This run uses the ASAP7 PDK with modified .lib files. The gates' delay, capacitance and power values were changed, so the results differ from those of the original ASAP7. The other PDK files (.lef, .gds, wire RC) are unchanged.

<file path="config.mk">
export PLATFORM = asap7
export DESIGN_NAME = image_window_display
export DESIGN_NICKNAME = d
export VERILOG_FILES = /design/src/rtl/image_display_pkg.sv /design/src/rtl/pipe_delay.sv /design/src/rtl/image_window_display.sv
export SDC_FILE = /design/constraint.sdc
export NUM_CORES = 1
export LEC_CHECK = 0
export BC_NLDM_LIB_FILES = /design/modified/asap7sc7p5t_AO_RVT_FF_nldm_211120.lib /design/modified/asap7sc7p5t_INVBUF_RVT_FF_nldm_220122.lib /design/modified/asap7sc7p5t_OA_RVT_FF_nldm_211120.lib /design/modified/asap7sc7p5t_SIMPLE_RVT_FF_nldm_211120.lib /design/modified/asap7sc7p5t_SEQ_RVT_FF_nldm_220123.lib
export BUFFER_PORTS_ARGS = -buffer_cell BUFx2_ASAP7_75t_R
export CORE_UTILIZATION = 50
export CORNER = BC
export CTS_CLUSTER_SIZE = 25
export DETAILED_ROUTE_END_ITERATION = 8
export GPL_ROUTABILITY_DRIVEN = 1
export HOLD_SLACK_MARGIN = 3.0
export PLACE_DENSITY_LB_ADDON = 0.05
export SYNTH_ARGS = -nofsm -noshare
export SYNTH_HDL_FRONTEND = slang
export SYNTH_HIERARCHICAL = 1
export SYNTH_MINIMUM_KEEP_SIZE = 0
export SYNTH_SLANG_ARGS = --single-unit
</file>
<file path="constraint.sdc">
# times in ps, capacitances in fF
create_clock -name clk -period 580 [get_ports clk]
set_input_delay 29 -clock clk [delete_from_list [all_inputs] [get_ports clk]]
set_output_delay 29 -clock clk [all_outputs]
set_load 2 [all_outputs]
</file>
<file path="src/rtl/image_display_pkg.sv">
// Shared types and the pixel-format decoder for the image window compositor.
package image_display_pkg;

  typedef enum logic [1:0] {
    MODE_GRAY   = 2'd0,
    MODE_RGB332 = 2'd1,
    MODE_KEY    = 2'd2,
    MODE_RSVD   = 2'd3
  } mode_e;

  typedef struct packed {
    logic [3:0] r;
    logic [3:0] g;
    logic [3:0] b;
  } rgb12_t;

  // Decodes one stored byte into a 12-bit colour; bg covers keyed and reserved cases.
  function automatic rgb12_t pix_to_rgb12(input logic [7:0] d, input mode_e m, input rgb12_t bg);
    rgb12_t c;
    c = bg;
    case (m)
      MODE_GRAY:   c = {d[7:4], d[7:4], d[7:4]};
      MODE_RGB332: c = {d[7:5], d[7], d[4:2], d[4], d[1:0], d[1:0]};
      MODE_KEY:    c = (d == 8'h00) ? bg : {d[7:4], d[7:4], d[7:4]};
      default:     c = bg;
    endcase
    return c;
  endfunction

endpackage

</file>
<file path="src/rtl/pipe_delay.sv">
// Reset-to-zero shift register used to carry sideband bits across the memory latency.
module pipe_delay #(
  parameter int WIDTH = 1,
  parameter int DEPTH = 1
) (
  input  logic             clk,
  input  logic             rst,
  input  logic [WIDTH-1:0] i_d,
  output logic [WIDTH-1:0] o_q
);

  logic [DEPTH-1:0][WIDTH-1:0] r_sr;

  always_ff @(posedge clk or negedge rst) begin
    if (!rst) begin
      r_sr <= '0;
    end else begin
      r_sr[0] <= i_d;
      for (int k = 1; k < DEPTH; k++) r_sr[k] <= r_sr[k-1];
    end
  end

  assign o_q = r_sr[DEPTH-1];

endmodule

</file>
<file path="src/rtl/image_window_display.sv">
// Places an upscaled frame-buffer image in a movable window on the raster and
// aligns decoded colour with delayed syncs across the BRAM read latency.
module image_window_display
  import image_display_pkg::*;
#(
  parameter int IMG_W       = 320,
  parameter int IMG_H       = 240,
  parameter int SCALE_SHIFT = 1,
  parameter int ADDR_W      = 17,
  parameter int MEM_LATENCY = 1
) (
  input  logic              clk,
  input  logic              rst,
  input  logic [9:0]        h_cnt,
  input  logic [9:0]        v_cnt,
  input  logic              visible,
  input  logic              hsync,
  input  logic              vsync,
  input  logic [9:0]        pos_x,
  input  logic [9:0]        pos_y,
  input  logic              pos_we,
  input  logic [1:0]        mode,
  input  logic [11:0]       bg_color,
  input  logic [7:0]        image_data,
  output logic [ADDR_W-1:0] image_addr,
  output logic              image_rd,
  output logic [3:0]        vga_r,
  output logic [3:0]        vga_g,
  output logic [3:0]        vga_b,
  output logic              vga_hsync,
  output logic              vga_vsync,
  output logic              frame_start
);

  localparam int          DLY   = MEM_LATENCY + 1;
  localparam int          SB_W  = 6;
  localparam logic [10:0] WIN_W = 11'(IMG_W << SCALE_SHIFT);
  localparam logic [10:0] WIN_H = 11'(IMG_H << SCALE_SHIFT);

  logic [9:0]  r_pend_x, r_pend_y, r_ox, r_oy;
  logic [1:0]  r_pend_mode, r_amode;
  logic        r_pending;

  logic        w_load, w_in_win, w_fetch;
  logic [9:0]  w_ox, w_oy;
  logic [1:0]  w_amode;
  logic [10:0] w_rx, w_ry;
  logic [31:0] w_addr;

  logic [SB_W-1:0] w_sb;
  logic        w_d_hs, w_d_vs, w_d_vis, w_d_win;
  logic [1:0]  w_d_mode;
  rgb12_t      w_pix, w_rgb;

  // Pixel (0,0) already uses the newly loaded origin/mode, so a frame never mixes settings.
  assign w_load  = r_pending && (h_cnt == 10'd0) && (v_cnt == 10'd0);
  assign w_ox    = w_load ? r_pend_x    : r_ox;
  assign w_oy    = w_load ? r_pend_y    : r_oy;
  assign w_amode = w_load ? r_pend_mode : r_amode;

  // 11-bit compare keeps windows that run past the right edge from wrapping.
  assign w_rx     = {1'b0, h_cnt} - {1'b0, w_ox};
  assign w_ry     = {1'b0, v_cnt} - {1'b0, w_oy};
  assign w_in_win = (h_cnt >= w_ox) && (v_cnt >= w_oy) && (w_rx < WIN_W) && (w_ry < WIN_H);
  assign w_fetch  = w_in_win && visible;
  assign w_addr   = 32'(w_ry >> SCALE_SHIFT) * 32'(IMG_W) + 32'(w_rx >> SCALE_SHIFT);

  always_ff @(posedge clk or negedge rst) begin
    if (!rst) begin
      r_pend_x    <= '0;
      r_pend_y    <= '0;
      r_pend_mode <= '0;
      r_pending   <= 1'b0;
      r_ox        <= '0;
      r_oy        <= '0;
      r_amode     <= '0;
    end else begin
      if (pos_we) begin
        r_pend_x    <= pos_x;
        r_pend_y    <= pos_y;
        r_pend_mode <= mode;
        r_pending   <= 1'b1;
      end else if (w_load) begin
        r_pending   <= 1'b0;
      end
      if (w_load) begin
        r_ox    <= r_pend_x;
        r_oy    <= r_pend_y;
        r_amode <= r_pend_mode;
      end
    end
  end

  always_ff @(posedge clk or negedge rst) begin
    if (!rst) begin
      image_addr  <= '0;
      image_rd    <= 1'b0;
      frame_start <= 1'b0;
    end else begin
      image_addr  <= w_fetch ? w_addr[ADDR_W-1:0] : '0;
      image_rd    <= w_fetch;
      frame_start <= w_load;
    end
  end

  pipe_delay #(.WIDTH(SB_W), .DEPTH(DLY)) u_sideband (
    .clk (clk),
    .rst (rst),
    .i_d ({hsync, vsync, visible, w_in_win, w_amode}),
    .o_q (w_sb)
  );

  assign {w_d_hs, w_d_vs, w_d_vis, w_d_win, w_d_mode} = w_sb;

  always_comb begin
    w_pix = pix_to_rgb12(image_data, mode_e'(w_d_mode), rgb12_t'(bg_color));
    w_rgb = '0;
    if (w_d_vis) w_rgb = w_d_win ? w_pix : rgb12_t'(bg_color);
  end

  always_ff @(posedge clk or negedge rst) begin
    if (!rst) begin
      vga_r     <= '0;
      vga_g     <= '0;
      vga_b     <= '0;
      vga_hsync <= 1'b0;
      vga_vsync <= 1'b0;
    end else begin
      vga_r     <= w_rgb.r;
      vga_g     <= w_rgb.g;
      vga_b     <= w_rgb.b;
      vga_hsync <= w_d_hs;
      vga_vsync <= w_d_vs;
    end
  end

endmodule

</file>
<file path="asap7_excerpts/config.mk">
# From asap7/config.mk (excerpt)
# A value set with ?= is a default, which the design's own settings replace.
export DONT_USE_CELLS          = *x1p*_ASAP7* *xp*_ASAP7*
export DONT_USE_CELLS          += SDF* ICG*
export PLACE_DENSITY ?= 0.60
export MIN_ROUTING_LAYER       ?= M2
export MIN_CLK_ROUTING_LAYER   ?= M4
export MAX_ROUTING_LAYER       ?= M7
</file>
<file path="asap7_excerpts/tech.lef">
# From asap7/lef/asap7_tech_1x_201209.lef (excerpt)
LAYER M2
  TYPE ROUTING ;
  DIRECTION HORIZONTAL ;
  WIDTH 0.018 ;
  PITCH 0.045 0.036 ;
END M2
LAYER M3
  TYPE ROUTING ;
  DIRECTION VERTICAL ;
  PITCH 0.036 ;
  WIDTH 0.018 ;
END M3
LAYER M4
  TYPE ROUTING ;
  DIRECTION HORIZONTAL ;
  PITCH 0.048 ;
  WIDTH 0.024 ;
END M4
LAYER M5
  TYPE ROUTING ;
  DIRECTION VERTICAL ;
  PITCH 0.048 ;
  WIDTH 0.024 ;
END M5
LAYER M6
  TYPE ROUTING ;
  DIRECTION HORIZONTAL ;
  PITCH 0.064 ;
  WIDTH 0.032 ;
END M6
LAYER M7
  TYPE ROUTING ;
  DIRECTION VERTICAL ;
  PITCH 0.064 ;
  WIDTH 0.032 ;
  TYPE ROUTING ;
  DIRECTION VERTICAL ;
END M7
# From asap7/lef/asap7sc7p5t_28_R_1x_220121a.lef (excerpt)
SITE asap7sc7p5t
  CLASS CORE ;
  SIZE 0.054 BY 0.270 ;
END asap7sc7p5t
</file>
<file path="asap7_excerpts/setRC.tcl">
# From asap7/setRC.tcl (excerpt)
# kohm/um and fF/um, for estimates until the routed wires are extracted.
set_layer_rc -layer M2 -resistance 4.62311E-02 -capacitance 1.84542E-01
set_layer_rc -layer M3 -resistance 3.63251E-02 -capacitance 1.53955E-01
set_layer_rc -layer M4 -resistance 2.03083E-02 -capacitance 1.89434E-01
set_layer_rc -layer M5 -resistance 1.93005E-02 -capacitance 1.71593E-01
set_layer_rc -layer M6 -resistance 1.18619E-02 -capacitance 1.76146E-01
set_layer_rc -layer M7 -resistance 1.25311E-02 -capacitance 1.47030E-01
set_wire_rc -signal -resistance 3.23151E-02 -capacitance 1.73323E-01
set_wire_rc -clock -resistance 5.13971E-02 -capacitance 1.44549E-01
</file>
<file path="asap7_excerpts/modified/cells.lib">
/* modified .lib: these are not the original PDK's values */
/* Excerpt of the modified library that the flow read. Cells: for some kinds of gate, the type with
   the most total area after synthesis of run 1. It also covers part of the worst setup path after
   layout of run 1. Delay tables are given for some arcs of that path, cut to the rows and columns
   near its slews and loads. Where several tables fit an arc's edges, the slowest sets its delay;
   tables that set no delay on this path are left out. The other tables are samples, cut to their
   first index points. Units and nominal conditions, the same in each file, are given once.
   Everything else is left out. */
/* /design/modified/asap7sc7p5t_AO_RVT_FF_nldm_211120.lib (modified) */
library (asap7sc7p5t_AO_RVT_FF_nldm_211120) {
  delay_model : table_lookup;
  capacitive_load_unit (1,ff);
  leakage_power_unit : "1pW";
  time_unit : "1ps";
  voltage_unit : "1V";
  nom_voltage : 0.77;
  lu_table_template (delay_template_7x7_x1) {
    variable_1 : input_net_transition;
    variable_2 : total_output_net_capacitance;
  }
  cell (AO21x1_ASAP7_75t_R) {
    area : 0.08748;
    leakage_power () {
      value : 85.2957;
    }
    pin (Y) {
      direction : output;
      function : "(A1 * A2) + (B)";
    }
    pin (A1) {
      direction : input;
      capacitance : 0.570407;
      rise_capacitance : 0.570407;
      fall_capacitance : 0.562669;
    }
    pin (A2) {
      direction : input;
      capacitance : 0.583439;
      rise_capacitance : 0.583439;
      fall_capacitance : 0.583281;
    }
    pin (B) {
      direction : input;
      capacitance : 0.583706;
      rise_capacitance : 0.576673;
      fall_capacitance : 0.583706;
    }
  }
  cell (AO22x1_ASAP7_75t_R) {
    area : 0.13122;
    pin (Y) {
      direction : output;
      function : "(A1 * A2) + (B1 * B2)";
      timing () {
        related_pin : "B2";
        timing_sense : positive_unate;
        timing_type : combinational;
        when : "(!A1 * A2 * B1)";
        cell_rise (delay_template_7x7_x1) {
          index_1 ("5, 10, 20");
          index_2 ("1.44, 2.88, 5.76");
          values ( \
            "21.6919, 27.0135, 36.7183", \
            "23.5112, 28.7666, 38.5504", \
            "26.7179, 32.0517, 41.7296" \
          );
        }
      }
    }
    pin (A1) {
      direction : input;
      capacitance : 0.381911;
      rise_capacitance : 0.381911;
      fall_capacitance : 0.381696;
    }
    pin (A2) {
      direction : input;
      capacitance : 0.415006;
      rise_capacitance : 0.409911;
      fall_capacitance : 0.415006;
    }
    pin (B1) {
      direction : input;
      capacitance : 0.404327;
      rise_capacitance : 0.404327;
      fall_capacitance : 0.39955;
    }
    pin (B2) {
      direction : input;
      capacitance : 0.428839;
      rise_capacitance : 0.428839;
      fall_capacitance : 0.428308;
    }
  }
}
/* /design/modified/asap7sc7p5t_INVBUF_RVT_FF_nldm_220122.lib (modified) */
library (asap7sc7p5t_INVBUF_RVT_FF_nldm_211120) {
  lu_table_template (delay_template_7x7_x1) {
    variable_1 : input_net_transition;
    variable_2 : total_output_net_capacitance;
  }
  cell (BUFx2_ASAP7_75t_R) {
    area : 0.0729;
    leakage_power () {
      value : 126.989;
    }
    pin (Y) {
      direction : output;
      function : "A";
    }
    pin (A) {
      direction : input;
      capacitance : 0.611665;
      rise_capacitance : 0.611665;
      fall_capacitance : 0.611308;
    }
  }
  cell (BUFx3_ASAP7_75t_R) {
    area : 0.08748;
    pin (Y) {
      direction : output;
      function : "A";
      timing () {
        related_pin : "A";
        timing_sense : positive_unate;
        timing_type : combinational;
        cell_rise (delay_template_7x7_x1) {
          index_1 ("5, 10, 20");
          index_2 ("23.04, 46.08");
          values ( \
            "26.3656, 43.2917", \
            "27.6021, 44.5256", \
            "29.8351, 46.7714" \
          );
        }
      }
    }
    pin (A) {
      direction : input;
      capacitance : 0.735124;
      rise_capacitance : 0.734968;
      fall_capacitance : 0.735124;
    }
  }
  cell (INVx1_ASAP7_75t_R) {
    area : 0.04374;
    leakage_power () {
      value : 40.7702;
    }
    pin (Y) {
      direction : output;
      function : "!A";
      timing () {
        related_pin : "A";
        timing_sense : negative_unate;
        timing_type : combinational;
        cell_fall (delay_template_7x7_x1) {
          index_1 ("10, 20, 40, 80");
          index_2 ("2.88, 5.76");
          values ( \
            "12.393, 19.5923", \
            "15.6512, 23.1616", \
            "20.3768, 29.7024", \
            "26.1829, 38.8333" \
          );
        }
      }
    }
    pin (A) {
      direction : input;
      capacitance : 0.635856;
      rise_capacitance : 0.635821;
      fall_capacitance : 0.635856;
    }
  }
}
/* /design/modified/asap7sc7p5t_OA_RVT_FF_nldm_211120.lib (modified) */
library (asap7sc7p5t_OA_RVT_FF_nldm_211120) {
  lu_table_template (delay_template_7x7_x1) {
    variable_1 : input_net_transition;
    variable_2 : total_output_net_capacitance;
  }
  cell (OA21x2_ASAP7_75t_R) {
    area : 0.10206;
    leakage_power () {
      value : 165.75;
    }
    pin (Y) {
      direction : output;
      function : "(A1 * B) + (A2 * B)";
      timing () {
        related_pin : "A2";
        timing_sense : positive_unate;
        timing_type : combinational;
        cell_fall (delay_template_7x7_x1) {
          index_1 ("5, 10");
          index_2 ("1.44, 2.88, 5.76");
          values ( \
            "14.5261, 16.6632, 20.2095", \
            "15.7276, 17.8208, 21.3639" \
          );
        }
      }
    }
    pin (A1) {
      direction : input;
      capacitance : 0.593623;
      rise_capacitance : 0.585715;
      fall_capacitance : 0.593623;
    }
    pin (A2) {
      direction : input;
      capacitance : 0.62255;
      rise_capacitance : 0.62255;
      fall_capacitance : 0.622484;
    }
    pin (B) {
      direction : input;
      capacitance : 0.610868;
      rise_capacitance : 0.610868;
      fall_capacitance : 0.604082;
    }
  }
}
/* /design/modified/asap7sc7p5t_SIMPLE_RVT_FF_nldm_211120.lib (modified) */
library (asap7sc7p5t_SIMPLE_RVT_FF_nldm_250407) {
  lu_table_template (delay_template_7x7) {
    variable_1 : input_net_transition;
    variable_2 : total_output_net_capacitance;
  }
  power_lut_template (power_template_7x7) {
    variable_1 : input_transition_time;
    variable_2 : total_output_net_capacitance;
  }
  cell (AND2x2_ASAP7_75t_R) {
    area : 0.08748;
    cell_leakage_power : 68.5421;
    leakage_power () {
      value : 68.5421;
    }
    pin (Y) {
      direction : output;
      function : "(A * B)";
      internal_power () {
        related_pin : "B";
        rise_power (power_template_7x7) {
          index_1 ("5, 10, 20");
          index_2 ("1.44, 2.88");
          values ( \
            "0.652546, 0.674337", \
            "0.642678, 0.661726", \
            "0.630261, 0.642042" \
          );
        }
      }
    }
    pin (A) {
      direction : input;
      capacitance : 0.701253;
      rise_capacitance : 0.701253;
      fall_capacitance : 0.687253;
    }
    pin (B) {
      direction : input;
      capacitance : 0.715494;
      rise_capacitance : 0.714412;
      fall_capacitance : 0.715494;
    }
  }
  cell (AND3x4_ASAP7_75t_R) {
    area : 0.20412;
    pin (Y) {
      direction : output;
      function : "(A * B * C)";
      timing () {
        related_pin : "C";
        timing_sense : positive_unate;
        timing_type : combinational;
        cell_fall (delay_template_7x7) {
          index_1 ("5, 10, 20");
          index_2 ("2.88, 5.76, 11.52");
          values ( \
            "17.0764, 19.2362, 22.774", \
            "18.5, 20.6548, 24.202", \
            "21.4231, 23.5802, 27.1192" \
          );
        }
      }
    }
    pin (A) {
      direction : input;
      capacitance : 1.34572;
      rise_capacitance : 1.34321;
      fall_capacitance : 1.34572;
    }
    pin (B) {
      direction : input;
      capacitance : 1.29048;
      rise_capacitance : 1.29048;
      fall_capacitance : 1.25045;
    }
    pin (C) {
      direction : input;
      capacitance : 1.33448;
      rise_capacitance : 1.33448;
      fall_capacitance : 1.29307;
    }
  }
  cell (FAx1_ASAP7_75t_R) {
    area : 0.20412;
    pin (CON) {
      direction : output;
      function : "(!A * !B) + (!A * !CI) + (!B * !CI)";
      timing () {
        related_pin : "CI";
        timing_sense : negative_unate;
        timing_type : combinational;
        when : "(!A * B)";
        cell_rise (delay_template_7x7) {
          index_1 ("5, 10, 20");
          index_2 ("2.88, 5.76");
          values ( \
            "19.6933, 31.4921", \
            "20.8821, 32.7186", \
            "23.3091, 35.1887" \
          );
        }
      }
    }
    pin (SN) {
      direction : output;
      function : "(A * B * !CI) + (A * !B * CI) + (!A * B * CI) + (!A * !B * !CI)";
    }
    pin (A) {
      direction : input;
      capacitance : 1.83895;
      rise_capacitance : 1.83895;
      fall_capacitance : 1.83726;
    }
    pin (B) {
      direction : input;
      capacitance : 2.01778;
      rise_capacitance : 2.01484;
      fall_capacitance : 2.01778;
    }
    pin (CI) {
      direction : input;
      capacitance : 1.48616;
      rise_capacitance : 1.48414;
      fall_capacitance : 1.48616;
    }
  }
  cell (MAJx2_ASAP7_75t_R) {
    area : 0.13122;
    cell_leakage_power : 206.517;
    leakage_power () {
      value : 206.517;
    }
    pin (Y) {
      direction : output;
      function : "(A * B) + (A * C) + (B * C)";
    }
    pin (A) {
      direction : input;
      capacitance : 0.59408;
      rise_capacitance : 0.59408;
      fall_capacitance : 0.593805;
    }
    pin (B) {
      direction : input;
      capacitance : 1.12563;
      rise_capacitance : 1.11569;
      fall_capacitance : 1.12563;
    }
    pin (C) {
      direction : input;
      capacitance : 0.969354;
      rise_capacitance : 0.967059;
      fall_capacitance : 0.969354;
    }
  }
  cell (NAND2x1_ASAP7_75t_R) {
    area : 0.08748;
    cell_leakage_power : 105.883;
    leakage_power () {
      value : 105.883;
    }
    pin (Y) {
      direction : output;
      function : "(!A) + (!B)";
      timing () {
        related_pin : "A";
        timing_sense : negative_unate;
        timing_type : combinational;
        cell_rise (delay_template_7x7) {
          index_1 ("5, 10");
          index_2 ("0.72, 1.44");
          values ( \
            "8.68553, 10.9281", \
            "10.5213, 12.7772" \
          );
        }
      }
    }
    pin (A) {
      direction : input;
      capacitance : 1.3703;
      rise_capacitance : 1.3703;
      fall_capacitance : 1.32754;
    }
    pin (B) {
      direction : input;
      capacitance : 1.3723;
      rise_capacitance : 1.37025;
      fall_capacitance : 1.3723;
    }
  }
  cell (NOR2x1_ASAP7_75t_R) {
    area : 0.08748;
    cell_leakage_power : 63.7633;
    leakage_power () {
      value : 63.7633;
    }
    pin (Y) {
      direction : output;
      function : "(!A * !B)";
    }
    pin (A) {
      direction : input;
      capacitance : 1.30733;
      rise_capacitance : 1.2633;
      fall_capacitance : 1.30733;
    }
    pin (B) {
      direction : input;
      capacitance : 1.32503;
      rise_capacitance : 1.32503;
      fall_capacitance : 1.32268;
    }
  }
  cell (NOR3x1_ASAP7_75t_R) {
    area : 0.16038;
    pin (Y) {
      direction : output;
      function : "(!A * !B * !C)";
      timing () {
        related_pin : "C";
        timing_sense : negative_unate;
        timing_type : combinational;
        cell_rise (delay_template_7x7) {
          index_1 ("5, 10, 20");
          index_2 ("0.72, 1.44");
          values ( \
            "11.1488, 13.6159", \
            "12.6069, 15.0988", \
            "14.5421, 17.2936" \
          );
        }
      }
    }
    pin (A) {
      direction : input;
      capacitance : 1.72228;
      rise_capacitance : 1.72228;
      fall_capacitance : 1.71662;
    }
    pin (B) {
      direction : input;
      capacitance : 1.67579;
      rise_capacitance : 1.61666;
      fall_capacitance : 1.67579;
    }
    pin (C) {
      direction : input;
      capacitance : 1.62864;
      rise_capacitance : 1.56308;
      fall_capacitance : 1.62864;
    }
  }
  cell (OR2x2_ASAP7_75t_R) {
    area : 0.08748;
    cell_leakage_power : 162.334;
    leakage_power () {
      value : 162.334;
    }
    pin (Y) {
      direction : output;
      function : "(A) + (B)";
    }
    pin (A) {
      direction : input;
      capacitance : 0.717649;
      rise_capacitance : 0.701889;
      fall_capacitance : 0.717649;
    }
    pin (B) {
      direction : input;
      capacitance : 0.715053;
      rise_capacitance : 0.715053;
      fall_capacitance : 0.714339;
    }
  }
  cell (OR4x2_ASAP7_75t_R) {
    area : 0.11664;
    pin (Y) {
      direction : output;
      function : "(A) + (B) + (C) + (D)";
      timing () {
        related_pin : "A";
        timing_sense : positive_unate;
        timing_type : combinational;
        cell_fall (delay_template_7x7) {
          index_1 ("10, 20");
          index_2 ("1.44, 2.88, 5.76");
          values ( \
            "24.8941, 27.7126, 32.2222", \
            "27.1369, 29.9473, 34.4605" \
          );
        }
      }
    }
    pin (A) {
      direction : input;
      capacitance : 0.821191;
      rise_capacitance : 0.821191;
      fall_capacitance : 0.819756;
    }
    pin (B) {
      direction : input;
      capacitance : 0.767463;
      rise_capacitance : 0.752841;
      fall_capacitance : 0.767463;
    }
    pin (C) {
      direction : input;
      capacitance : 0.764604;
      rise_capacitance : 0.749359;
      fall_capacitance : 0.764604;
    }
    pin (D) {
      direction : input;
      capacitance : 0.787144;
      rise_capacitance : 0.770016;
      fall_capacitance : 0.787144;
    }
  }
  cell (TIEHIx1_ASAP7_75t_R) {
    area : 0.04374;
    cell_leakage_power : 0.67458;
    leakage_power () {
      value : 0.67458;
    }
    pin (H) {
      direction : output;
      function : "1";
    }
  }
  cell (XNOR2x2_ASAP7_75t_R) {
    area : 0.16038;
    cell_leakage_power : 128.123;
    leakage_power () {
      value : 128.123;
    }
    pin (Y) {
      direction : output;
      function : "(A * B) + (!A * !B)";
      timing () {
        related_pin : "A";
        timing_sense : non_unate;
        timing_type : combinational;
        cell_rise (delay_template_7x7) {
          index_1 ("5, 10, 20");
          index_2 ("1.44, 2.88");
          values ( \
            "24.675, 27.3732", \
            "26.0499, 28.7546", \
            "28.4564, 31.1575" \
          );
        }
      }
      internal_power () {
        related_pin : "B";
        rise_power (power_template_7x7) {
          index_1 ("5, 10");
          index_2 ("1.44, 2.88");
          values ( \
            "1.10188, 1.11927", \
            "1.09136, 1.10771" \
          );
        }
      }
    }
    pin (A) {
      direction : input;
      capacitance : 1.34198;
      rise_capacitance : 1.33403;
      fall_capacitance : 1.34198;
    }
    pin (B) {
      direction : input;
      capacitance : 1.25778;
      rise_capacitance : 1.25778;
      fall_capacitance : 1.13859;
    }
  }
}
/* /design/modified/asap7sc7p5t_SEQ_RVT_FF_nldm_220123.lib (modified) */
library (asap7sc7p5t_SEQ_RVT_FF_nldm_220123) {
  lu_table_template (delay_template_7x7) {
    variable_1 : input_net_transition;
    variable_2 : total_output_net_capacitance;
  }
  power_lut_template (passive_power_template_7x1) {
    variable_1 : input_transition_time;
  }
  cell (DFFASRHQNx1_ASAP7_75t_R) {
    area : 0.37908;
    leakage_power () {
      value : 135.376;
    }
    pin (QN) {
      direction : output;
      function : "IQN";
      timing () {
        related_pin : "CLK";
        timing_sense : non_unate;
        timing_type : rising_edge;
        cell_fall (delay_template_7x7) {
          index_1 ("10, 20");
          index_2 ("1.44, 2.88, 5.76");
          values ( \
            "47.0152, 54.0898, 64.8759", \
            "50.1468, 57.231, 68.0176" \
          );
        }
      }
    }
    pin (CLK) {
      direction : input;
      capacitance : 0.427679;
      rise_capacitance : 0.427679;
      fall_capacitance : 0.427514;
      internal_power () {
        when : "(!D * !RESETN * !SETN * !QN)";
        rise_power (passive_power_template_7x1) {
          index_1 ("5, 10");
          values ( \
            "0.311085, 0.306584" \
          );
        }
      }
    }
    pin (D) {
      direction : input;
      capacitance : 0.529915;
      rise_capacitance : 0.529915;
      fall_capacitance : 0.527434;
    }
    pin (RESETN) {
      direction : input;
      capacitance : 0.682473;
      rise_capacitance : 0.682473;
      fall_capacitance : 0.680258;
    }
    pin (SETN) {
      direction : input;
      capacitance : 0.989791;
      rise_capacitance : 0.987793;
      fall_capacitance : 0.989791;
    }
    ff (IQN,IQNN) {
      clear : "!SETN";
      clocked_on : "CLK";
      next_state : "!D";
      preset : "!RESETN";
    }
  }
}
</file>
Results with the modified .lib:
# == Word level (Yosys, flattened, before mapping) ==
# Cells that the tools add are included.
# totals
reg_bits,90
inputBits,68
out_inout_bits,33
word_cells,48
# op_classes
addsub,3
multipliers,1
magnitude_cmp,4
eq_ne,2
muxes,10
reduce_logical,11
# ops
op,count
$mux 12,3
$pmux 12 s3,1
$sub 10x10->11,2
$ge 10x10->1,2
$logic_not 10->1,2
$mux 10,2
$add 17x10->17,1
$mux 17,1
$lt 11x10->1 const B,1
$lt 11x9->1 const B,1
$mul 10x3->11 const B,1
$logic_not 8->1,1
$logic_and 1x1->1,6
$eq 2x1->1 const B,1
$eq 2x2->1 const B,1
$logic_not 2->1,1
$mux 1,2
$mux 2,1
$reduce_bool 2->1,1

# == Longest topological paths before layout ==
# Gate-level depths: netlist of run 1.
# depth
word_depth,10
ltp_mapped,28

# == Cells and area by module ==
# The synthesis of run 1 kept the hierarchy.
# modules_own_cells
mod,instances,cells_per_inst,area_per_inst_um2
image_window_display,1,627,84.856
pipe_delay,1,31,5.905

# == Least setup slack after synthesis of run 1 ==
# No wires, ideal clock.
# synth_timing
path_kind,register -> register
start,register r_pending
end,register image_addr[16]
setup_time_ps,16.4
arrival_time_ps,617.9
required_ps,563.6
slack_ps,-54.3
stages_incl_launch_ff,28
synth_period_minus_slack_ps,634.3
cell_sequence,DFFASRHQNx1 OR4x1 OR4x2 OR2x2 INVx2 BUFx3 BUFx2 BUFx2 AND2x2 AOI21x1 FAx1 INVx1 OR4x1 NAND2x1 AO221x1 OA22x2 XNOR2x2 AND2x2 FAx1 INVx1 OR3x1 AO21x1 AO32x1 XNOR2x2 XNOR2x1 AND3x2 OA21x2 OA211x2
# synth_via
elab_chain_cells,9
word_cells_on_any_way,17
classes_between,add/sub: 3; mul: 1; order compare: 4; mux: 3; reduce/logical: 6
# synth_lines
item,line,source
from (decl),image_window_display.sv:42,logic r_pending;
from (signal assigned),image_window_display.sv:73,r_pending <= 1'b0;
from (signal assigned),image_window_display.sv:82,r_pending <= 1'b1;
from (signal assigned),image_window_display.sv:84,r_pending <= 1'b0;
$logic_and 1x1->1 * (2 in series),image_window_display.sv:56,assign w_load = r_pending && (h_cnt == 10'd0) && (v_cnt == 10'd0);
via w_load,image_window_display.sv:44,"logic w_load, w_in_win, w_fetch;"
$mux 10 *,-,
via w_oy[1],image_window_display.sv:45,"logic [9:0] w_ox, w_oy;"
branches (longest 5 deep; another with $add 17x10->17),-,
$mux 17 *,image_window_display.sv:100,image_addr <= w_fetch ? w_addr[ADDR_W-1:0] : '0;
to (signal assigned),image_window_display.sv:100,
to (decl),image_window_display.sv:25,"output logic [ADDR_W-1:0] image_addr,"
# Mark *: on every way through the listed nets, which the timed path passes.
# A chain may end at the register's enable or synchronous reset.

# == Worst setup path after layout of run 1 ==
# layout_timing
start,register r_pending
end,register image_addr[15]
# layout_via
elab_chain_cells,9
word_cells_on_any_way,17
classes_between,add/sub: 3; mul: 1; order compare: 4; mux: 3; reduce/logical: 6
# layout_lines
item,line
$logic_and 1x1->1 * (2 in series),image_window_display.sv:56
branches (longest 6 deep; another with $add 17x10->17),-
$mux 17 *,image_window_display.sv:100
# Mark *: on every way between the ends.

# == Cells and area after synthesis of run 1, for the excerpt's cell types ==
# synth_cells_by_type
lib_cell,count,area_um2
DFFASRHQNx1,90,34.117
AND2x2,59,5.161
XNOR2x2,32,5.132
AO21x1,48,4.199
NOR2x1,45,3.937
INVx1,79,3.455
OA21x2,28,2.858
MAJx2,17,2.231
BUFx2,27,1.968
OR2x2,20,1.750
NAND2x1,19,1.662
FAx1,7,1.429
NOR3x1,5,0.802
AO22x1,6,0.787
BUFx3,6,0.525
OR4x2,1,0.117
TIEHIx1,2,0.087
types not in the excerpt (28),167,20.543
total,658,90.760

# == Worst setup path after layout of run 1, arc by arc ==
# With extracted wires. A load is pins plus wire; the timer also models wire resistance, so a delay can differ from the table's value at that load.
# layout_launch
path_kind,register -> register
launch_clk_at_ps,39.6
# layout_path_arcs
lib_cell,arc,edge_in_out,wire_delay_in_ps,in_slew_ps,fanout,output_load_fF,arc_delay_ps,t_out_ps
DFFASRHQNx1,CLK->QN,rise->fall,0.0,15.2,2,1.69,49.8,89.4
OR4x1,A->Y,fall->fall,0.1,23.1,1,1.53,25.2,114.7
OR4x2,A->Y,fall->fall,0.2,12.4,2,2.08,26.6,141.6
OR2x2,B->Y,fall->fall,0.1,11.8,2,2.13,16.7,158.4
INVx2,A->Y,fall->rise,0.2,8.6,3,3.71,9.8,168.3
BUFx3,A->Y,rise->rise,0.2,14.6,27,24.74,28.5,197.0
AO21x1,A2->Y,rise->rise,1.6,46.8,4,4.74,37.6,236.2
MAJx2,B->Y,rise->rise,0.5,40.2,2,2.67,22.9,259.6
AO221x1,B2->Y,rise->rise,0.4,10.9,1,0.69,21.8,281.9
AO22x1,B2->Y,rise->rise,0.1,11.6,3,2.98,29.5,311.4
OA21x2,A2->Y,rise->rise,0.3,27.6,1,1.29,17.6,329.3
AOI21x1,B->Y,rise->fall,0.1,7.4,1,1.22,8.4,337.8
MAJx2,C->Y,fall->fall,0.1,17.9,1,1.14,17.5,355.4
MAJx2,C->Y,fall->fall,0.1,6.6,1,1.57,15.9,371.4
FAx1,CI->CON,fall->rise,0.1,7.3,3,2.97,20.5,392.0
INVx1,A->Y,rise->fall,0.2,39.0,5,4.12,24.0,416.2
AND2x2,B->Y,fall->fall,0.2,32.2,1,0.66,17.4,433.8
OA21x2,A2->Y,fall->fall,0.0,5.2,1,0.61,13.3,447.2
AO221x1,C->Y,fall->fall,0.0,5.1,1,1.17,27.7,475.0
OA221x2,A2->Y,fall->fall,0.1,13.9,4,3.86,28.6,503.6
AND3x1,B->Y,fall->fall,0.4,14.5,2,2.05,14.5,518.6
AND2x2,B->Y,fall->fall,0.1,11.2,3,3.97,16.6,535.3
AND3x4,C->Y,fall->fall,0.3,11.7,3,5.98,21.1,556.6
OA21x2,B->Y,fall->fall,0.4,11.1,2,2.30,13.5,570.5
NOR3x1,C->Y,fall->rise,0.2,9.9,1,0.73,12.6,583.2
# layout_path_end
arrival_time_ps,583.3
required_ps,603.3
slack_ps,20.0

Results with the modified .lib:
==> reports/metrics.csv, run 1 <==
stage,metric,value,unit
setup_path,critical path data arrival time,583,ps
route,Pre-Repair DR Iteration Count,4,
setup_path,"Req. time, crit path",603,ps
setup_path,Worst setup SP type,flip-flop,
floorplan,full die area,239,um^2
setup_path,Critical Path Sink Type,flip-flop,
placed_design,Routability Congestion,0.566,
timing,Least-Margin Pin Slew,278,ps
timing,final hold vios,0,
worst_hold_path,Hold Path Origin,visible,
timing,Final setup viols,0,
final_layout,most frequent cells in the layout,"129 x BUFx2, 90 x DFFASRHQNx1, 90 x TIEHIx1",
setup_path,Crit Path Max Fanout,27,
setup_path,CP Class,reg2reg,
timing,RSZ-0062 raised after global routing,no,
job,Max Cap Violations,0,
route,routed length per instance,1.75,um
synth,"Avg Cell Area, Syn",0.138,um^2
route,WL final,1690,um
setup_path,crit-path cells,OR4x1 > OR4x2 > OR2x2 > INVx2 > BUFx3 > AO21x1 > MAJx2 > AO221x1 > AO22x1 > OA21x2 > AOI21x1 > MAJx2 > MAJx2 > FAx1 > INVx1 > AND2x2 > OA21x2 > AO221x1 > OA221x2 > AND3x1 > AND2x2 > AND3x4 > OA21x2 > NOR3x1,
route,routed length on M3,836,um
final_layout,ANT cells,0,
clocking,Sink Count,90,
timing,Final min period,560,ps
power,P per Cell Area,4120,nW/um^2
setup_path,"Largest stage delay, worst path",50,ps
final_layout,final non-filler cell area,107,um^2
floorplan,Initial Util,0.510,
floorplan,row cnt,49,
final_layout,share of cells above drive strength 1,0.428,
global_route,global-route wire length before repair,2770,um
synth,part of the Yosys area used for sequential elements,0.376,
route,M4 routed WL,129,um
timing,Rel. slew slack,0.132,
global_route,largest net degree at the start of global routing,91,
placed_design,Buffers on Ports,100,
route,Vias,6276,
clocking,clk root buf,BUFx4,
clocking,Max H-tree Level,3,
route,Antenna Nets Post-Route,0,
global_route,GRT overflow,0,
placed_design,Post-Place Setup Slack,4.62,ps
floorplan,I/O pin cnt,101,
synth,"Async S/R FF share, synth",1.00,
final_layout,"leading cell type in the layout, fill and taps excluded",BUFx2,
floorplan,Die Height,15.5,um
setup_path,critical path's slowest cell,DFFASRHQNx1,
timing,fin. max-slew vios,0,
power,Peak supply drop,0.00186,V
timing,final setup TNS,0,ps
clocking,Clock Tree Buf Depth,2,
clocking,"Reg clk slew, reported paths",15,ps
worst_hold_path,worst hold path type,in2reg,
synth,Seq cells post-synth,90,
route,highest routed layer,M5,
final_layout,Layout Area Growth over Synthesis,17.5,%
final_layout,fillers,947,
power,Lkg Pwr,68.4,nW
route,drc violations,0,
placed_design,Final HPWL DP,1320,um
final_layout,Layout Nets,936,
floorplan,core footprint,178,um^2
floorplan,Die X,15.5,um
clocking,CTS buffer count,9,
status,status,completed,
clocking,Worst-Skew Late Latency,40,ps
global_route,vias in the first global route,5903,
setup_path,R2R Path Start,r_pending,
timing,final period utilization,0.965,
global_route,Tot GR Track Use,0.0876,
placed_design,dpl cell area,103,um^2
route,M2 Wirelength,657,um
synth,Cell variety after synth,45,
route,vias per cell,6.52,
final_layout,area of the multi-input gates,49.3,um^2
route,initial DRC count,165,
synth,Cells after Synth,658,
timing,fin worst setup slack,20.0,ps
clocking,CTS tree,built,
synth,ys flop type,DFFASRHQNx1,
synth,Synthesis Warnings,33,
setup_path,Setup crit start,r_pending,
timing,Worst Skew,3.23,ps
timing,Max Freq,1.79,GHz
final_layout,sequential cell area,34.1,um^2
synth,Syn Std Cell Area,90.8,um^2
## cell type report
| class | instances | share of cell area |
|---|---|---|
| clock buffer | 13 | 0.0122 |
| clock inverter | 2 | 0.00137 |
| inverter | 93 | 0.0420 |
| multi-input combinational | 437 | 0.463 |
| sequential | 90 | 0.320 |
| tap | 98 | 0.0268 |
| tie | 90 | 0.0369 |
| timing repair buffer | 140 | 0.0983 |
## power breakdown
part	leakage, nW	switching [mW]	internal [mW]
Combinational	59.5	0.0709	0.0715
Sequential	7.41	0.00671	0.169
Clock	1.54	0.0680	0.0534
## worst paths after layout
check | end | slack, ps | depth (start not counted)
hold reg to reg | u_sideband/o_q[3] | 36 | 1
setup / recovery | image_addr[15] | 20 | 24
setup reg to reg | image_addr[15] | 20 | 24
hold / removal | image_addr[0] | 8 | 3
max in group asynchronous | vga_r[2] | 492 | 1
min in group asynchronous | image_addr[14] | 10 | 1
## per-stage QoR
step | util | hold WS (ps) | power (mW) | cells
final | 0.599 | 7.80 | 0.439 | 963
after global placement | 0.579 | 26.9 | 0.316 | 918
after detailed placement | 0.579 | 27.0 | 0.317 | 918
after floorplan | - | 10.1 | 0.290 | 746
after global routing | 0.599 | 5.18 | 0.456 | 963
after CTS | 0.597 | 4.49 | 0.442 | 959
## logic make-up (layout without fill, tap and decap cells)
| group | count (synthesis) | in the layout | share of synthesized area |
|---|---|---|---|
| adder cells (fa/ha/maj) | 24 | 24 | 0.0403 |
| buffers and inverters | 129 | 248 | 0.0814 |
| AO/OA/AOI/OAI | 166 | 166 | 0.213 |
| flip-flops | 90 | 90 | 0.376 |
| XOR/XNOR | 46 | 46 | 0.0819 |
| other | 2 | 90 | 0.000964 |
| AND/OR/NAND/NOR | 201 | 201 | 0.206 |
## worst max-delay path: cells and delay by family, from the launching register on
family	cells	cell delay [ps]
AOI/OAI and AO/OA	9	198
and+or+nand+nor	8	151
adders and majority gates	4	77
buffers and inverters	3	62
DFF	1	50
## sequential cells by signal, summed over array words and instances, names as in the netlist, 4 cells and up
register,cells
vga_g,4
r_ox,10
r_pend_x,10
r_oy,10
r_pend_y,10
vga_r,4
u_sideband/o_q,6
u_sideband/r_sr,6
vga_b,4
image_addr,17
## cell usage after synthesis (4+ instances only)
cell type,instances,area (um^2)
BUFx2,27,1.97
OR4x1,16,1.63
FAx1,7,1.43
INVx3,13,0.948
AND2x2,59,5.16
AO22x1,6,0.787
MAJx2,17,2.23
AO21x1,48,4.20
OAI21x1,17,1.98
NOR2x1,45,3.94
OA22x2,13,1.90
NOR3x1,5,0.802
DFFASRHQNx1,90,34.1
OR3x1,18,1.57
AND3x1,7,0.612
NAND2x1,19,1.66
OA211x2,11,1.28
AOI21x1,16,1.87
XOR2x2,10,1.60
XNOR2x2,32,5.13
AO32x1,5,0.583
OA21x2,28,2.86
BUFx3,6,0.525
XNOR2x1,4,0.700
AO221x1,7,1.02
OR2x2,20,1.75
INVx1,79,3.46
OA31x2,4,0.875
## what timing repair did
action | in CTS | in global routing
endpoints found under the setup margin | 0 | 3
endpoints found under the hold margin | 23 | 1
hold buffers | 26 | 1
gates resized for setup | 0 | 2
setup buffers | 0 | 3
## metal layers
metal	track usage	vias to the layer above
M4	0.0289	56
M2	0.198	3456
M3	0.175	280
M6	0	0
M7	0	-
M5	0.0274	0
M1	-	2484
(Power assumes the default switching activity.)
==> inputs of run 2 (changes only) <==
Settings changed: SYNTH_HIERARCHICAL 1 to default, SYNTH_MINIMUM_KEEP_SIZE 0 to default.
Results with the modified .lib:
==> reports/metrics.csv, run 2 <==
stage,metric,value,unit
power,P per Cell Area,4130,nW/um^2
timing,fin. max-slew vios,0,
synth,Seq cells post-synth,88,
power,sequential share of power,0.388,
setup_path,Worst setup SP type,flip-flop,
global_route,largest net degree at the start of global routing,89,
timing,final setup TNS,0,ps
synth,part of the Yosys area used for sequential elements,0.380,
timing,final period utilization,0.964,
placed_design,dpl cell area,101,um^2
clocking,"Reg clk slew, reported paths",17,ps
floorplan,core footprint,171,um^2
synth,ys flop type,DFFASRHQNx1,
final_layout,Layout Area Growth over Synthesis,19.5,%
clocking,clk root buf,BUFx4,
power,Lkg Pwr,64.3,nW
synth,area share of the largest cell type after synthesis,0.380,
global_route,grt peak-use layer,M2,
power,Peak supply drop,0.00130,V
route,drc violations,0,
final_layout,ANT cells,0,
synth,top-count cell post-synth,DFFASRHQNx1,
floorplan,full die area,232,um^2
synth,"Avg Cell Area, Syn",0.142,um^2
global_route,Tot GR Track Use,0.0899,
synth,Cell variety after synth,43,
synth,most area-consuming cells after synthesis,"DFFASRHQNx1 38%, NOR2x1 6.3%, XNOR2x2 5.1%",
clocking,post-CTS setup buffers,0,
floorplan,row cnt,48,
route,initial DRC count,107,
final_layout,share of cells above drive strength 1,0.392,
global_route,vias in the first global route,5679,
timing,Final setup viols,0,
power,Int Pwr,0.276,mW
route,Pre-Repair DR Iteration Count,3,
floorplan,Initial Util,0.514,
final_layout,Largest Register,image_addr,
final_layout,"leading cell type in the layout, fill and taps excluded",BUFx2,
floorplan,I/O pin cnt,101,
route,WL final,1680,um
clocking,"Gates resized, CTS repair",0,
clocking,CTS buffer count,9,
placed_design,Buffers on Ports,100,
final_layout,most frequent cells in the layout,"133 x BUFx2, 88 x DFFASRHQNx1, 88 x TIEHIx1",
global_route,GR Layer Usage M2,0.207,
route,vias per cell,6.47,
floorplan,Die Height,15.2,um
power,Psw,0.157,mW
synth,Synthesis Warnings,1,
route,routed length per instance,1.80,um
clocking,Sink Count,88,
synth,"Async S/R FF share, synth",1.00,
synth,Cells after Synth,617,
job,Max Cap Violations,0,
clocking,Clock Tree Buf Depth,2,
power,clock share of power,0.289,
clocking,CTS tree,built,
timing,Max Freq,1.79,GHz
status,status,completed,
global_route,M4 Track Usage GR,0.0278,
synth,"area leader, netlist",DFFASRHQNx1,
setup_path,CP Class,reg2reg,
route,Antenna Nets Post-Route,0,
timing,Worst Skew,3.23,ps
floorplan,Die X,15.2,um
timing,RSZ-0062 raised after global routing,no,
setup_path,critical path data arrival time,584,ps
clocking,hold-fix buffers at CTS,33,
timing,Rel. slew slack,0.156,
worst_hold_path,worst hold path type,in2async,
setup_path,"Req. time, crit path",605,ps
placed_design,Routability Congestion,0.580,
timing,final hold vios,0,
final_layout,Layout Nets,910,
final_layout,final non-filler cell area,105,um^2
route,Vias,6054,
clocking,Max H-tree Level,3,
clocking,Worst-Skew Late Latency,40,ps
power,Logic pwr share,0.323,
global_route,global-route wire length before repair,2710,um
timing,Least-Margin Pin Slew,270,ps
power,switch share,0.363,
placed_design,Final HPWL DP,1360,um
global_route,M3 usage,0.178,
setup_path,Crit Path Max Fanout,7,
global_route,GRT overflow,0,
final_layout,max FFs per register,17,
synth,Syn Std Cell Area,87.7,um^2
synth,"top cells by count, synth","88 x DFFASRHQNx1, 78 x INVx1, 63 x NOR2x1",
timing,Final min period,559,ps
setup_path,Critical Path Sink Type,flip-flop,
[run 2: worst paths after layout]
| kind | startpoint | endpoint | slack, ps | depth (start not counted) |
|---|---|---|---|---|
| min in group clk | image_data[5] | vga_r[1] | 5 | 3 |
| worst min-delay path | rst | vga_g[1] | 3 | 1 |
| worst max register to register | r_pending | image_addr[16] | 21 | 20 |
| worst min register to register | u_sideband.r_sr[2] | u_sideband.o_q[2] | 34 | 1 |
| worst max-delay path | r_pending | image_addr[16] | 21 | 20 |
| max in group asynchronous | rst | r_oy[2] | 497 | 1 |
[run 2: per-layer routing]
metal	vias up	wire [um]
M1	2407	-
M2	3286	651
M4	54	153
M3	307	809
M6	0	0
M7	-	0
M5	0	68
[run 2: power by group through the flow]
| stage | registers, mW | clock network, mW | logic, mW |
|---|---|---|---|
| after floorplan | 0.170 | 0 | 0.109 |
| after global placement | 0.172 | 0 | 0.134 |
| after detailed placement | 0.172 | 0 | 0.135 |
| after CTS | 0.168 | 0.128 | 0.140 |
| after global routing | 0.168 | 0.134 | 0.146 |
| final | 0.168 | 0.125 | 0.140 |
[run 2: area by class of cell]
class / count / area [um^2]
inverters: 81 / 3.62
fillers: 921 / 66.0
multi-input cells: 421 / 48.7
clock buffers: 9 / 0.919
flip-flops and latches: 88 / 33.4
repair buffers: 145 / 10.7
tie cells: 88 / 3.85
clock inverters: 7 / 0.816
well taps: 96 / 2.80
[run 2: through the flow]
step / total power, mW / std cells / util / setup slack [ps] / hold WS (ps)
after CTS: 0.436 / 935 / 0.613 / 20.1 / 3.58
final: 0.433 / 935 / 0.613 / 20.6 / 3.17
after global placement: 0.306 / 886 / 0.589 / 28.3 / 26.9
after floorplan: 0.279 / 704 / - / 0.578 / 10.1
after detailed placement: 0.307 / 886 / 0.589 / 22.1 / 27.0
after global routing: 0.448 / 935 / 0.613 / 2.21 / 3.17
[run 2: logic make-up after synthesis]
family | synth area share
flip-flops | 0.380
other | 0.000499
adder cells (fa/ha/maj) | 0.0426
AO/OA/AOI/OAI | 0.208
AND/OR/NAND/NOR | 0.222
buffers and inverters | 0.0658
XOR/XNOR | 0.0810
[run 2: critical path, cell delays in order (launching register included)]
cell and delay, ps:
DFFASRHQNx1 53, OR4x1 29, OR2x2 17, OR3x2 29, INVx4 10, AND2x2 14
AOI21x1 12, FAx1 42, NOR3x2 31, OR3x1 22, AO32x1 28, XNOR2x2 27
AND2x2 16, FAx1 24, XOR2x2 38, XNOR2x2 32, OR4x1 31, OR4x1 33
OR3x1 23, OR3x1 20, NAND2x1 8
